`src/rtl/ram_dp_be_pkg.sv`:
```
// Shared types and helpers for the byte-enable dual-port RAM.
package ram_dp_be_pkg;

  typedef enum logic {
    CLEAR,
    READY
  } state_e;

  localparam int unsigned BYTE_W     = 8;
  localparam int unsigned MAX_DATA_W = 1024;
  localparam int unsigned MAX_BE_W   = MAX_DATA_W / BYTE_W;

  // Operates on the widest supported word; callers zero-extend and truncate to their width.
  function automatic logic [MAX_DATA_W-1:0] merge_bytes(
    input logic [MAX_DATA_W-1:0] old_w,
    input logic [MAX_DATA_W-1:0] new_w,
    input logic [MAX_BE_W-1:0]   be
  );
    logic [MAX_DATA_W-1:0] res;
    res = old_w;
    for (int unsigned k = 0; k < MAX_BE_W; k++) begin
      if (be[k]) res[BYTE_W*k +: BYTE_W] = new_w[BYTE_W*k +: BYTE_W];
    end
    return res;
  endfunction

endpackage

```
`src/rtl/ram_dp_be_clr.sv`:
```
// Clear sequencer: walks every word address once, driving a zero-write, after reset or on request.
module ram_dp_be_clr
  import ram_dp_be_pkg::*;
#(
  parameter int unsigned ADDR_W = 5,
  parameter int unsigned DEPTH  = 32
) (
  input  logic              clk,
  input  logic              rst_n,
  input  logic              clr_req,
  output logic              busy,
  output logic              clr_we,
  output logic [ADDR_W-1:0] clr_addr
);

  localparam logic [ADDR_W-1:0] LAST_ADDR = ADDR_W'(DEPTH - 1);

  state_e            state_q;
  logic [ADDR_W-1:0] cnt_q;
  logic              busy_q;

  always_ff @(posedge clk or negedge rst_n) begin
    if (!rst_n) begin
      state_q <= CLEAR;
      cnt_q   <= '0;
      busy_q  <= 1'b1;
    end else begin
      case (state_q)
        CLEAR: begin
          if (cnt_q == LAST_ADDR) begin
            state_q <= READY;
            cnt_q   <= '0;
            busy_q  <= 1'b0;
          end else begin
            cnt_q <= cnt_q + 1'b1;
          end
        end
        READY: begin
          if (clr_req) begin
            state_q <= CLEAR;
            cnt_q   <= '0;
            busy_q  <= 1'b1;
          end
        end
        default: begin
          state_q <= CLEAR;
          cnt_q   <= '0;
          busy_q  <= 1'b1;
        end
      endcase
    end
  end

  assign busy     = busy_q;
  assign clr_we   = busy_q;
  assign clr_addr = cnt_q;

endmodule

```
`src/rtl/ram_dp_be.sv`:
```
// Simple-dual-port RAM with byte enables, write-first bypass and a zero-fill sequencer.
// Define RAM_DP_BE_OUTREG_EN to add an output register stage (read latency 2).
module ram_dp_be
  import ram_dp_be_pkg::*;
#(
  parameter int unsigned DATA_W = 32,
  parameter int unsigned ADDR_W = 5,
  parameter int unsigned DEPTH  = 32
) (
  input  logic                     clk,
  input  logic                     rst_n,
  input  logic                     clr_req,
  output logic                     busy,
  input  logic                     wr_en,
  input  logic [DATA_W/BYTE_W-1:0] wr_be,
  input  logic [ADDR_W-1:0]        wr_addr,
  input  logic [DATA_W-1:0]        wr_data,
  input  logic                     rd_en,
  input  logic [ADDR_W-1:0]        rd_addr,
  output logic [DATA_W-1:0]        rd_data,
  output logic                     rd_valid
);

  localparam int unsigned IDX_W = (DEPTH > 1) ? $clog2(DEPTH) : 1;

  logic              clr_we;
  logic [ADDR_W-1:0] clr_addr;

  logic [DATA_W-1:0] mem_q [DEPTH];

  logic              wr_ok;
  logic              rd_in_rng;
  logic [DATA_W-1:0] wr_word;
  logic              mem_we;
  logic [IDX_W-1:0]  mem_widx;
  logic [DATA_W-1:0] mem_wdata;
  logic              rd_valid_d;
  logic [DATA_W-1:0] rd_data_d;
  logic              rd_valid_q;
  logic [DATA_W-1:0] rd_data_q;

  ram_dp_be_clr #(
    .ADDR_W (ADDR_W),
    .DEPTH  (DEPTH)
  ) u_clr (
    .clk      (clk),
    .rst_n    (rst_n),
    .clr_req  (clr_req),
    .busy     (busy),
    .clr_we   (clr_we),
    .clr_addr (clr_addr)
  );

  always_comb begin
    wr_ok     = !busy && wr_en && (32'(wr_addr) < DEPTH);
    rd_in_rng = 32'(rd_addr) < DEPTH;
    wr_word   = DATA_W'(merge_bytes(MAX_DATA_W'(mem_q[wr_addr[IDX_W-1:0]]),
                                    MAX_DATA_W'(wr_data),
                                    MAX_BE_W'(wr_be)));
    // The clear sequencer owns the write port while busy.
    mem_we    = busy ? clr_we : wr_ok;
    mem_widx  = busy ? clr_addr[IDX_W-1:0] : wr_addr[IDX_W-1:0];
    mem_wdata = busy ? '0 : wr_word;
  end

  always_ff @(posedge clk) begin
    if (mem_we) mem_q[mem_widx] <= mem_wdata;
  end

  always_comb begin
    rd_valid_d = !busy && rd_en;
    rd_data_d  = '0;
    if (rd_valid_d && rd_in_rng) begin
      // Same-address write in this cycle: return the merged word (write-first).
      rd_data_d = (wr_ok && (wr_addr == rd_addr)) ? wr_word : mem_q[rd_addr[IDX_W-1:0]];
    end
  end

`ifdef RAM_DP_BE_OUTREG_EN
  logic              clr_acc;
  logic              rd_valid_q2;
  logic [DATA_W-1:0] rd_data_q2;

  assign clr_acc = clr_req && !busy;

  always_ff @(posedge clk or negedge rst_n) begin
    if (!rst_n) begin
      rd_valid_q  <= 1'b0;
      rd_data_q   <= '0;
      rd_valid_q2 <= 1'b0;
      rd_data_q2  <= '0;
    end else if (clr_acc) begin
      rd_valid_q  <= 1'b0;
      rd_data_q   <= '0;
      rd_valid_q2 <= 1'b0;
      rd_data_q2  <= '0;
    end else begin
      rd_valid_q  <= rd_valid_d;
      rd_data_q   <= rd_data_d;
      rd_valid_q2 <= rd_valid_q;
      rd_data_q2  <= rd_data_q;
    end
  end

  assign rd_valid = rd_valid_q2;
  assign rd_data  = rd_data_q2;
`else
  always_ff @(posedge clk or negedge rst_n) begin
    if (!rst_n) begin
      rd_valid_q <= 1'b0;
      rd_data_q  <= '0;
    end else begin
      rd_valid_q <= rd_valid_d;
      rd_data_q  <= rd_data_d;
    end
  end

  assign rd_valid = rd_valid_q;
  assign rd_data  = rd_data_q;
`endif

endmodule

```
`config.mk`:
```
export PLATFORM = ihp-sg13g2
export DESIGN_NAME = ram_dp_be
export DESIGN_NICKNAME = d
export VERILOG_FILES = /design/src/rtl/ram_dp_be_pkg.sv /design/src/rtl/ram_dp_be_clr.sv /design/src/rtl/ram_dp_be.sv
export SDC_FILE = /design/constraint.sdc
export NUM_CORES = 1
export LEC_CHECK = 0
export ABC_AREA = 1
export BUFFER_PORTS_ARGS = -buffer_cell sg13g2_buf_1
export CORE_ASPECT_RATIO = 2
export CORE_MARGIN = 24
export CORE_UTILIZATION = 50
export DETAILED_ROUTE_END_ITERATION = 10
export HOLD_SLACK_MARGIN = 0.03
export PLACE_DENSITY = 0.69
export SLEW_MARGIN = 10
export SYNTH_ARGS = -nofsm -noshare
export SYNTH_HDL_FRONTEND = slang
export SYNTH_HIERARCHICAL = 1
export SYNTH_SLANG_ARGS = --single-unit
```
`constraint.sdc`:
```
create_clock -name clk -period 3.7 [get_ports clk]
set_input_delay 0.37 -clock clk [delete_from_list [all_inputs] [get_ports clk]]
set_output_delay 0.37 -clock clk [all_outputs]
set_load 0.01 [all_outputs]
```
==> results.toml, run 1 <==
[outcome]
run_status = "finished clean"

[drt]
wl_metal2_mm = 185
antenna_left = 0
wl_metal3_mm = 168
wl_metal4_mm = 76.7
wl_per_cell_um = 37.9
wirelength_mm = 432
routed_via_density = 6.81
drt_drc_violations_left = 0
drtIter0Drc = 8680
vias = 77646
firstDrtPassIters = 7

[synth]
yosysWarnings = 4
synthTopCellsByArea = "dfrbpq_1 39%, nand2_1 17%, nand3_1 13%"
synth_area_leader_cell = "dfrbpq_1"
syn_area_um2 = 134000
syn_avg_cell_area_um2 = 13.7
synth_mux_area_frac = 0
yosysMostFrequentCell = "nand2_1"
netlist_top_cells_count = "3196 x nand2_1, 1936 x nand3_1, 1064 x dfrbpq_1, 563 x inv_1, 548 x a21oi_1"
synth_flop_cell = "dfrbpq_1"
ys_seq_area_frac = 0.390
synthSimpleGateAreaFrac = 0.369
synth_comb_area_leader = "simple AND/OR/NAND/NOR gates"
synth_top_area_share = 0.390
synthesis.instances = 9721
synth_compound_area_frac = 0.0706
ys_ff_latch = 1064
yosys.cell_types.count = 33
synth_xor_area_frac = 0.000434

[cells_and_area]
postLayoutCoreUtil = 0.533
drive_gt1_frac = 0.0376
area_growth_pct = 5.83
nets = 11435
final_cell_area_um2 = 141000

[flow_run]
cap_violations = 0

[setup_path]
crit_type = "flip-flop to flip-flop"
startpoint_type = "flip-flop"
cp-end-kind = "flip-flop"
cp.arrival_ns = 3.10
reg2reg_depth = 14
critPathMaxFanout = 8
cp.required_ns = 3.98
slowest_delay_ns = 0.32
path_cells = "inv_1 > inv_8 > buf_1 > buf_1 > buf_1 > buf_1 > buf_1 > buf_1 > buf_1 > buf_1 > buf_1 > buf_1 > nand3_1 > nand2_1"
path_common_cell = "buf_1"
cpMaxStageDelayCell = "buf_1"

[floorplan]
rows = 192
die_w_um = 414
die_y_um = 779
initial_core_util = 0.504
die_area_um2 = 322000
coreArea_um2 = 265000
taps = 0
ioPinCount = 85

[pwr]
vdd_drop_max_uv = 12500
finalPower_mw = 44.1
p_leak_nw = 8240
p_per_area_nw_per_um2 = 312

[sta]
fin_tns_setup_ns = 0
setup_ws_ns = 0.886
drv_fanout = 0
tightest_slew_ns = 0.709
timing.fmax_ghz = 0.355
relSlewSlack = 0.717
fin_crit_sh = 0.761
finalSetupViolCount = 0
slew_viol_final = 0
fin_skew_ns = 0.0193
rsz0062_at_grt = "no"
period_needed_ns = 2.81
final_hold_viol_count = 0

[global_route]
antenna_found_initial = 7
grt_pass1_vias = 68562
grt_pass1_wl_mm = 598
grt_overflow_total = 0
grt_max_degree = 9
grt_usage = 0.168

[clock_tree]
hold_buffers = 0
cts_made_buffers = 174
postCtsSetupRepairBufs = 0
cts.repair.resized = 0
cts.sinks = 1064
cts.clk_slew.worst_paths_ns = 0.02
clock_path_buffers = 4
root_buffer = "buf_16"
cts_tree = "built"
htreeDepth = 5
clkLatencyLatePin_ns = 0.41

[placement]
place_area_um2 = 133000
gp_congestion = 0.571
preCtsSetupSlack_ns = 0.607
dp_hpwl_mm = 330
portBuffers = 84

[worst_hold_path]
hp-class = "input port to flip-flop"
whs_path_depth = 3
-- state kept, by name, indices dropped and copies added, names as in the netlist --
name and count:
u_clr/state_q 1, u_clr/clr_addr 5, mem_q 1024, u_clr/busy 1, rd_valid 1, rd_data 32
-- worst max-delay path, delay by kind of cell (launching register included) --
family                 cells  cell delay, ns
and+or+nand+nor            2            0.16
DFF                        1            0.17
buffers and inverters     12            2.36
-- area by class of cell --
cell class / count / area [um2]
Fill cell: 15752 / 124000
Multi-Input combinational cell: 7049 / 58800
Sequential cell: 1064 / 52100
Timing Repair Buffer: 1452 / 10800
Clock buffer: 189 / 8570
Tie cell: 1024 / 7430
Inverter: 619 / 3670
Antenna cell: 1 / 5.44
-- report_power, final --
part | internal (mW) | switching (mW) | total [mW]
combinational | 3.16 | 6.85 | 10.0
sequential | 20.8 | 1.86 | 22.7
clock | 7.44 | 3.96 | 11.4
total | 31.4 | 12.7 | 44.1
-- per-stage QoR --
stage	hold WS, ns	std cells
3_5_place_dp	0.283	11208
5_1_grt	0.0756	11397
3_3_place_gp	0.281	11208
4_1_cts	0.102	11397
6_report	0.200	11398
2_1_floorplan	0.270	10744
-- metal layers --
metal,track usage,part of all wire,vias to the layer above
Metal1,-,-,34927
Metal2,0.402,0.43,35564
Metal3,0.233,0.39,6867
Metal4,0.0568,0.18,288
Metal5,0.00107,0.0065,-
-- kinds of logic (layout without fill, tap and decap cells) --
group                     Yosys count  after routing
and+or+nand+nor                  6012           6012
xor gates and xnor gates            4              4
AOI/OAI and AO/OA                1033           1033
DFF                              1064           1064
other                               1           1025
buffers and inverters            1607           2260
-- worst paths after layout --
path | startpoint | to | slack, ns
setup / recovery | u_clr/busy | mem_q[2][27] | 0.89
hold / removal | clr_req | u_clr/clr_addr[0] | 0.20
setup reg to reg | u_clr/busy | mem_q[2][27] | 0.89
hold reg to reg | mem_q[10][31] | mem_q[10][31] | 0.29
max in group asynchronous | rst_n | rd_data[0] | 2.43
min in group asynchronous | rst_n | rd_data[15] | 0.77
-- cells in the final DEF, fill, tap and decap left out, types with 5 or more instances in the layout --
cell type / netlist / routed
a21oi_2: 8 / 8
inv_2: 15 / 15
tiehi: 1 / 1024
dfrbpq_1: 1064 / 1064
buf_1: 43 / 1349
inv_4: 36 / 36
a21oi_1: 548 / 548
nand4_1: 352 / 352
nor2_2: 40 / 40
inv_1: 563 / 563
nand2b_1: 306 / 306
nor3_1: 5 / 5
nand2_1: 3196 / 3196
buf_16: 131 / 189
buf_2: 263 / 95
buf_4: 289 / 6
nor2b_1: 23 / 23
nand2_2: 26 / 26
nor2_1: 117 / 117
nand3b_1: 5 / 5
o21ai_1: 471 / 471
nand3_1: 1936 / 1936
No activity file was read; power rests on OpenSTA's default activity.
==> run 2, diff against run 1 <==
- ABC_AREA: 1 -> 0
- PLACE_DENSITY: 0.69 -> 0.72
- clock period: 3.7 -> 2.5 ns (I/O delays scaled with it)
==> run 2 against run 1 <==
Effect of this change:
- the run now ends with fanout limit, setup timing unresolved
- final cell count down 35%
- via count down 30%
- die area down 15%
- largest power group unchanged
- critical path type is now input port to flip-flop
- register-to-register slack worse by 0.78 ns
- critical path depth down 1
- worst setup slack worse by 0.95 ns
- area after synthesis down 17%
- total power up 46%
- sequential share of layout area up 3.7 points
==> results.toml, run 2 <==
[sta]
slew_viol_final = 0
fin_crit_sh = 1.03
final_hold_viol_count = 0
holdWs_ns = 0.208
timing.fmax_ghz = 0.390
period_needed_ns = 2.57
rsz0062_at_grt = "no"
drv_fanout = 1
relSlewSlack = 0.715
tightest_slew_ns = 0.714
fin_skew_ns = 0.0298
setup_ws_ns = -0.0670
finalSetupViolCount = 18

[global_route]
grt_pass1_vias = 49226
antenna_found_initial = 6
grt_max_degree = 17
grt_pass1_wl_mm = 446
grt_overflow_total = 0
grt_usage = 0.149

[setup_path]
cp-end-kind = "flip-flop"
path_common_cell = "buf_8"
slowest_delay_ns = 0.59
cp.arrival_ns = 2.85
cpMaxStageDelayCell = "nor4_1"
path_buf_inv = 7
critPathMaxFanout = 8
path_cells = "buf_1 > buf_16 > buf_8 > buf_8 > buf_8 > mux2_1 > nor2_1 > nor4_1 > mux4_1 > a21oi_1 > buf_4 > buf_4 > o21ai_1"
cp.required_ns = 2.78
crit_type = "input port to flip-flop"
startpoint_type = "input port"
crit_family = "buffers and inverters"

[drt]
vias = 54151
wirelength_mm = 324
drtIter0Drc = 5556
drt_drc_violations_left = 0
firstDrtPassIters = 5
routed_via_density = 7.26
wl_per_cell_um = 43.4
antenna_left = 0

[synth]
synth_area_leader_cell = "dfrbpq_1"
synth_top_area_share = 0.468
synthesis.instances = 5751
syn_avg_cell_area_um2 = 19.4
synth_flop_cell = "dfrbpq_1"
ys_ff_latch = 1064
ys_seq_area_frac = 0.468
yosys.cell_types.count = 41
yosysWarnings = 4
netlist_top_cells_count = "1114 x o21ai_1, 1064 x dfrbpq_1, 931 x nand2_1, 449 x mux2_1, 425 x nor2_1"
syn_area_um2 = 111000
synthTopCellsByArea = "dfrbpq_1 47%, mux4_1 12%, o21ai_1 9.1%"
yosysMostFrequentCell = "o21ai_1"

[placement]
portBuffers = 84
gp_congestion = 0.580
dp_hpwl_mm = 259

[cells_and_area]
diodes = 0
area_growth_pct = 15.5
multi_input_area_um2 = 49200
max_flop_register = "mem_q"
seqCellArea_um2 = 52100
nets = 7510
largest_reg_flops = 1024
mostFrequentLayoutCell = "o21ai_1"
fillers = 11178
drive_gt1_frac = 0.0926
layout_common_cells = "1114 x o21ai_1, 1064 x dfrbpq_1, 1024 x tiehi"

[flow_run]
cap_violations = 0

[pwr]
vdd_drop_max_uv = 13300
p_per_area_nw_per_um2 = 500
finalPower_mw = 64.3
p_leak_nw = 6610

[floorplan]
ioPinCount = 85
die_y_um = 715
initial_core_util = 0.505
rows = 175
die_area_um2 = 273000
die_w_um = 382
taps = 0
coreArea_um2 = 221000

[clock_tree]
cts.clk_slew.worst_paths_ns = 0.02
clock_path_buffers = 4
cts.repair.resized = 0
cts_tree = "built"
clkLatencyLatePin_ns = 0.44
root_buffer = "buf_16"
cts.sinks = 1064
cts_made_buffers = 182
htreeDepth = 5

[worst_hold_path]
hp-class = "input port to flip-flop"

[outcome]
violations = "fanout limit, setup timing"
run_status = "finished, violations left"
## run 2: logic make-up (layout without fill, tap and decap cells)
kind of cell / after synthesis / after routing / synth area share
AND/OR/NAND/NOR: 1754 / 1754 / 0.125
buffers and inverters: 664 / 1352 / 0.0895
XOR/XNOR: 9 / 9 / 0.00117
multiplexers: 801 / 801 / 0.194
AO/OA/AOI/OAI: 1458 / 1458 / 0.122
other: 1 / 1024 / 0.0000652
flip-flops: 1064 / 1064 / 0.468
## run 2: worst reg2reg max path, stage by stage (launching register included)
cell and delay [ns]:
dfrbpq_1 0.17, inv_1 0.11, buf_1 0.20, buf_1 0.13, nor2b_1 0.11, a22oi_1 0.14, nor2_1 0.38, nand2_1 0.56
buf_8 0.22, buf_1 0.13, o21ai_1 0.11
## run 2: metrics by stage
step / setup slack [ns] / cells / utilization / setup TNS, ns / cell area [um2]
final: -0.0670 / 7462 / 0.583 / -0.441 / 129000
after global routing: 0.00326 / 7462 / 0.583 / 0 / 129000
after CTS: 0.0730 / 7462 / 0.583 / 0 / 129000
after detailed placement: -0.447 / 7274 / 0.544 / -42.62 / 120000
after global placement: -0.396 / 7274 / 0.544 / -34.99 / 120000
after floorplan: 0.916 / 6774 / - / 0 / 119000
## run 2: layout make-up
cell class,instances,share of cell area
timing repair buffer,1149,0.0875
multi-input combinational,4022,0.383
inverter,16,0.000691
sequential,1064,0.405
tie,1024,0.0578
clock buffer,187,0.0660
## run 2: path summary, 6_finish.rpt
check,startpoint,to,slack [ns],cells past startpoint
max in group asynchronous,rst_n,rd_data[27],1.67,3
worst max register to register,u_clr/busy,mem_q[28][26],0.11,10
worst min register to register,mem_q[8][29],mem_q[8][29],0.29,2
worst max-delay path,wr_addr[2],mem_q[9][11],-0.07,13
worst min-delay path,wr_data[26],rd_data[26],0.21,5
min in group asynchronous,rst_n,rd_data[22],0.28,1
## run 2: where the power goes
group          internal [mW]  switching, mW
clock                   10.9           5.59
sequential              31.2           3.24
combinational           6.11           7.24
## run 2: what timing repair did
action                                  4_1_cts  5_1_grt
endpoints found under the hold margin         2        0
endpoints found under the setup margin        0        0
hold buffers                                  1        0
setup buffers                                 0        0
## run 2: per-layer routing
layer,up-vias,wire (um),track usage
Metal5,-,633,0.000235
Metal4,82,59800,0.0609
Metal3,4218,110000,0.177
Metal2,25810,154000,0.385
Metal1,24041,-,-
==> run 3, diff against run 2 <==
- RECOVER_POWER: unset -> 25
- SYNTH_HIERARCHICAL: 1 -> unset
==> run 3 against run 2 <==
Effect of this change:
- the run still ends with fanout limit, setup timing unresolved
- area after synthesis rose by 2.5%
- critical path depth rose by 1
- worst setup slack improved by 0.060 ns
- maximum frequency rose by 2.4%
- critical path type unchanged
- largest power group unchanged
==> results.toml, run 3 <==
[synth]
syn_area_um2 = 114000
yosys.cell_types.count = 40
yosysMostFrequentCell = "o21ai_1"
yosysWarnings = 1
synth_top_area_share = 0.457
ys_seq_area_frac = 0.457
ys_ff_latch = 1064
synthesis.instances = 6120
syn_avg_cell_area_um2 = 18.6
synthTopCellsByArea = "dfrbpq_1 46%, mux4_1 12%, o21ai_1 9.8%"
synth_area_leader_cell = "dfrbpq_1"
synth_flop_cell = "dfrbpq_1"
netlist_top_cells_count = "1230 x o21ai_1, 1064 x dfrbpq_1, 785 x nand2_1, 504 x nor2_1, 407 x a21oi_1"

[sta]
relSlewSlack = 0.760
holdWs_ns = 0.168
setup_ws_ns = -0.00737
drv_fanout = 1
rsz0062_at_grt = "no"
finalSetupViolCount = 12
timing.fmax_ghz = 0.399
fin_crit_sh = 1.00
period_needed_ns = 2.51
slew_viol_final = 0
fin_skew_ns = 0.0288
final_hold_viol_count = 0
tightest_slew_ns = 0.602

[setup_path]
critPathCapture = "mem_q[27][14]"
crit_path_start = "wr_addr[2]"
reg2reg_depth = 8
startpoint_type = "input port"
rrSetupSlack_ns = 0.21
cp.required_ns = 2.81
crit_type = "input port to flip-flop"
critPathMaxFanout = 7
cp.arrival_ns = 2.82
reg2reg_from = "u_clr.busy"
timing.rr.end = "rd_data[9]"
cp-end-kind = "flip-flop"

[drt]
drtIter0Drc = 6532
firstDrtPassIters = 5
drt_drc_violations_left = 0
routed_via_density = 7.33
vias = 57848
antenna_left = 0
wl_per_cell_um = 43.0
wirelength_mm = 339

[outcome]
run_status = "finished, violations left"
violations = "fanout limit, setup timing"

[clock_tree]
root_buffer = "buf_16"
clock_path_buffers = 4
cts.clk_slew.worst_paths_ns = 0.02
cts.sinks = 1064
cts_tree = "built"
clkLatencyLatePin_ns = 0.44
cts_made_buffers = 182
htreeDepth = 5

[global_route]
antenna_found_initial = 2
grt_pass1_vias = 51798
grt_usage = 0.153
grt_pass1_wl_mm = 468
grt_max_degree = 17
grt_overflow_total = 0

[pwr]
power.switching_mw = 17.8
finalPower_mw = 68.0
seqPwrFrac = 0.530
power_frac_clock = 0.242
combPwrFrac = 0.227
intPower_mw = 50.2
p_per_area_nw_per_um2 = 518
p_sw_frac = 0.262
vdd_drop_max_uv = 13200
p_leak_nw = 6870

[placement]
place_area_um2 = 123000
preCtsSetupSlack_ns = -0.290
portBuffers = 84
dp_hpwl_mm = 271
gp_congestion = 0.571

[cells_and_area]
final_cell_area_um2 = 131000
area_growth_pct = 15.0
nets = 7942
mostFrequentLayoutCell = "o21ai_1"
max_flop_register = "mem_q"
largest_reg_flops = 1024
drive_gt1_frac = 0.0835
layout_common_cells = "1230 x o21ai_1, 1064 x dfrbpq_1, 1024 x tiehi"

[floorplan]
ioPinCount = 85
initial_core_util = 0.502
taps = 0
coreArea_um2 = 227000
die_y_um = 724
rows = 178
die_w_um = 386
die_area_um2 = 279000

[flow_run]
cap_violations = 0

[worst_hold_path]
hp-class = "input port to flip-flop"
## run 3: cells by family (layout without fill, tap and decap cells)
group           count (synthesis)  count (layout)  share of synthesized area
compound gates               1800            1800                      0.147
xor+xnor                        8               8                    0.00102
buf+inv                       740            1491                     0.0974
flops                        1064            1064                      0.457
mux                           689             689                      0.170
other cells                     1            1026                  0.0000636
simple gates                 1818            1818                      0.127
## run 3: how the worst min path moves through the flow
stage	start	end	slack, ns	cells after the start
floorplan	mem_q[4][13]	mem_q[4][13]	0.27	2
global route	wr_data[4]	rd_data[4]	0.05	4
global placement	mem_q[8][6]	mem_q[8][6]	0.28	2
detailed placement	mem_q[17][22]	mem_q[17][22]	0.29	2
CTS	wr_data[4]	rd_data[4]	0.06	4
finish	wr_data[30]	rd_data[30]	0.17	4
## run 3: cell type report
type / count / area (um2)
antenna: 2 / 10.9
clock buffer: 187 / 8480
timing repair buffer: 1290 / 12300
inverter: 14 / 83.5
fill: 11675 / 95800
sequential: 1064 / 52100
tie: 1024 / 7430
multi-input combinational: 4315 / 50800
## run 3: per-layer routing
metal   track usage  wire (um)  share of wire  vias up
Metal1            -          -              -    25433
Metal2        0.397     159000           0.47    27393
Metal3        0.180     114000           0.33     4921
Metal4       0.0623      66700           0.20      101
Metal5            0        494         0.0015        -
## run 3: critical path: stages
cell,delay [ns]
buf_1,0.36
buf_1,0.36
buf_4,0.21
buf_2,0.12
buf_1,0.14
nand2b_1,0.08
o21ai_1,0.05
a22oi_1,0.10
a21oi_1,0.16
buf_1,0.22
or4_1,0.26
buf_1,0.27
buf_1,0.15
a21oi_1,0.06
## run 3: timing repair
item	4_1_cts	5_1_grt
hold buffers	1	0
gates resized for setup	0	0
hold endpoints to repair	5	0
endpoints found under the setup margin	0	0
setup buffers	0	0
## run 3: power by group through the flow
stage	clock [mW]	combinational (mW)	sequential (mW)
final	16.5	15.5	36.0
after global routing	17.0	16.6	36.4
after CTS	16.4	15.3	35.9
after detailed placement	0	15.2	36.0
after global placement	0	14.7	35.8
after floorplan	0	11.4	34.4
## run 3: stage by stage
stage | util | setup TNS (ns) | std cells
2_1_floorplan | - | 0 | 7143
3_3_place_gp | 0.543 | -15.95 | 7702
3_5_place_dp | 0.543 | -66.79 | 7706
4_1_cts | 0.580 | 0 | 7894
5_1_grt | 0.578 | 0 | 7894
6_report | 0.578 | -0.0462 | 7896
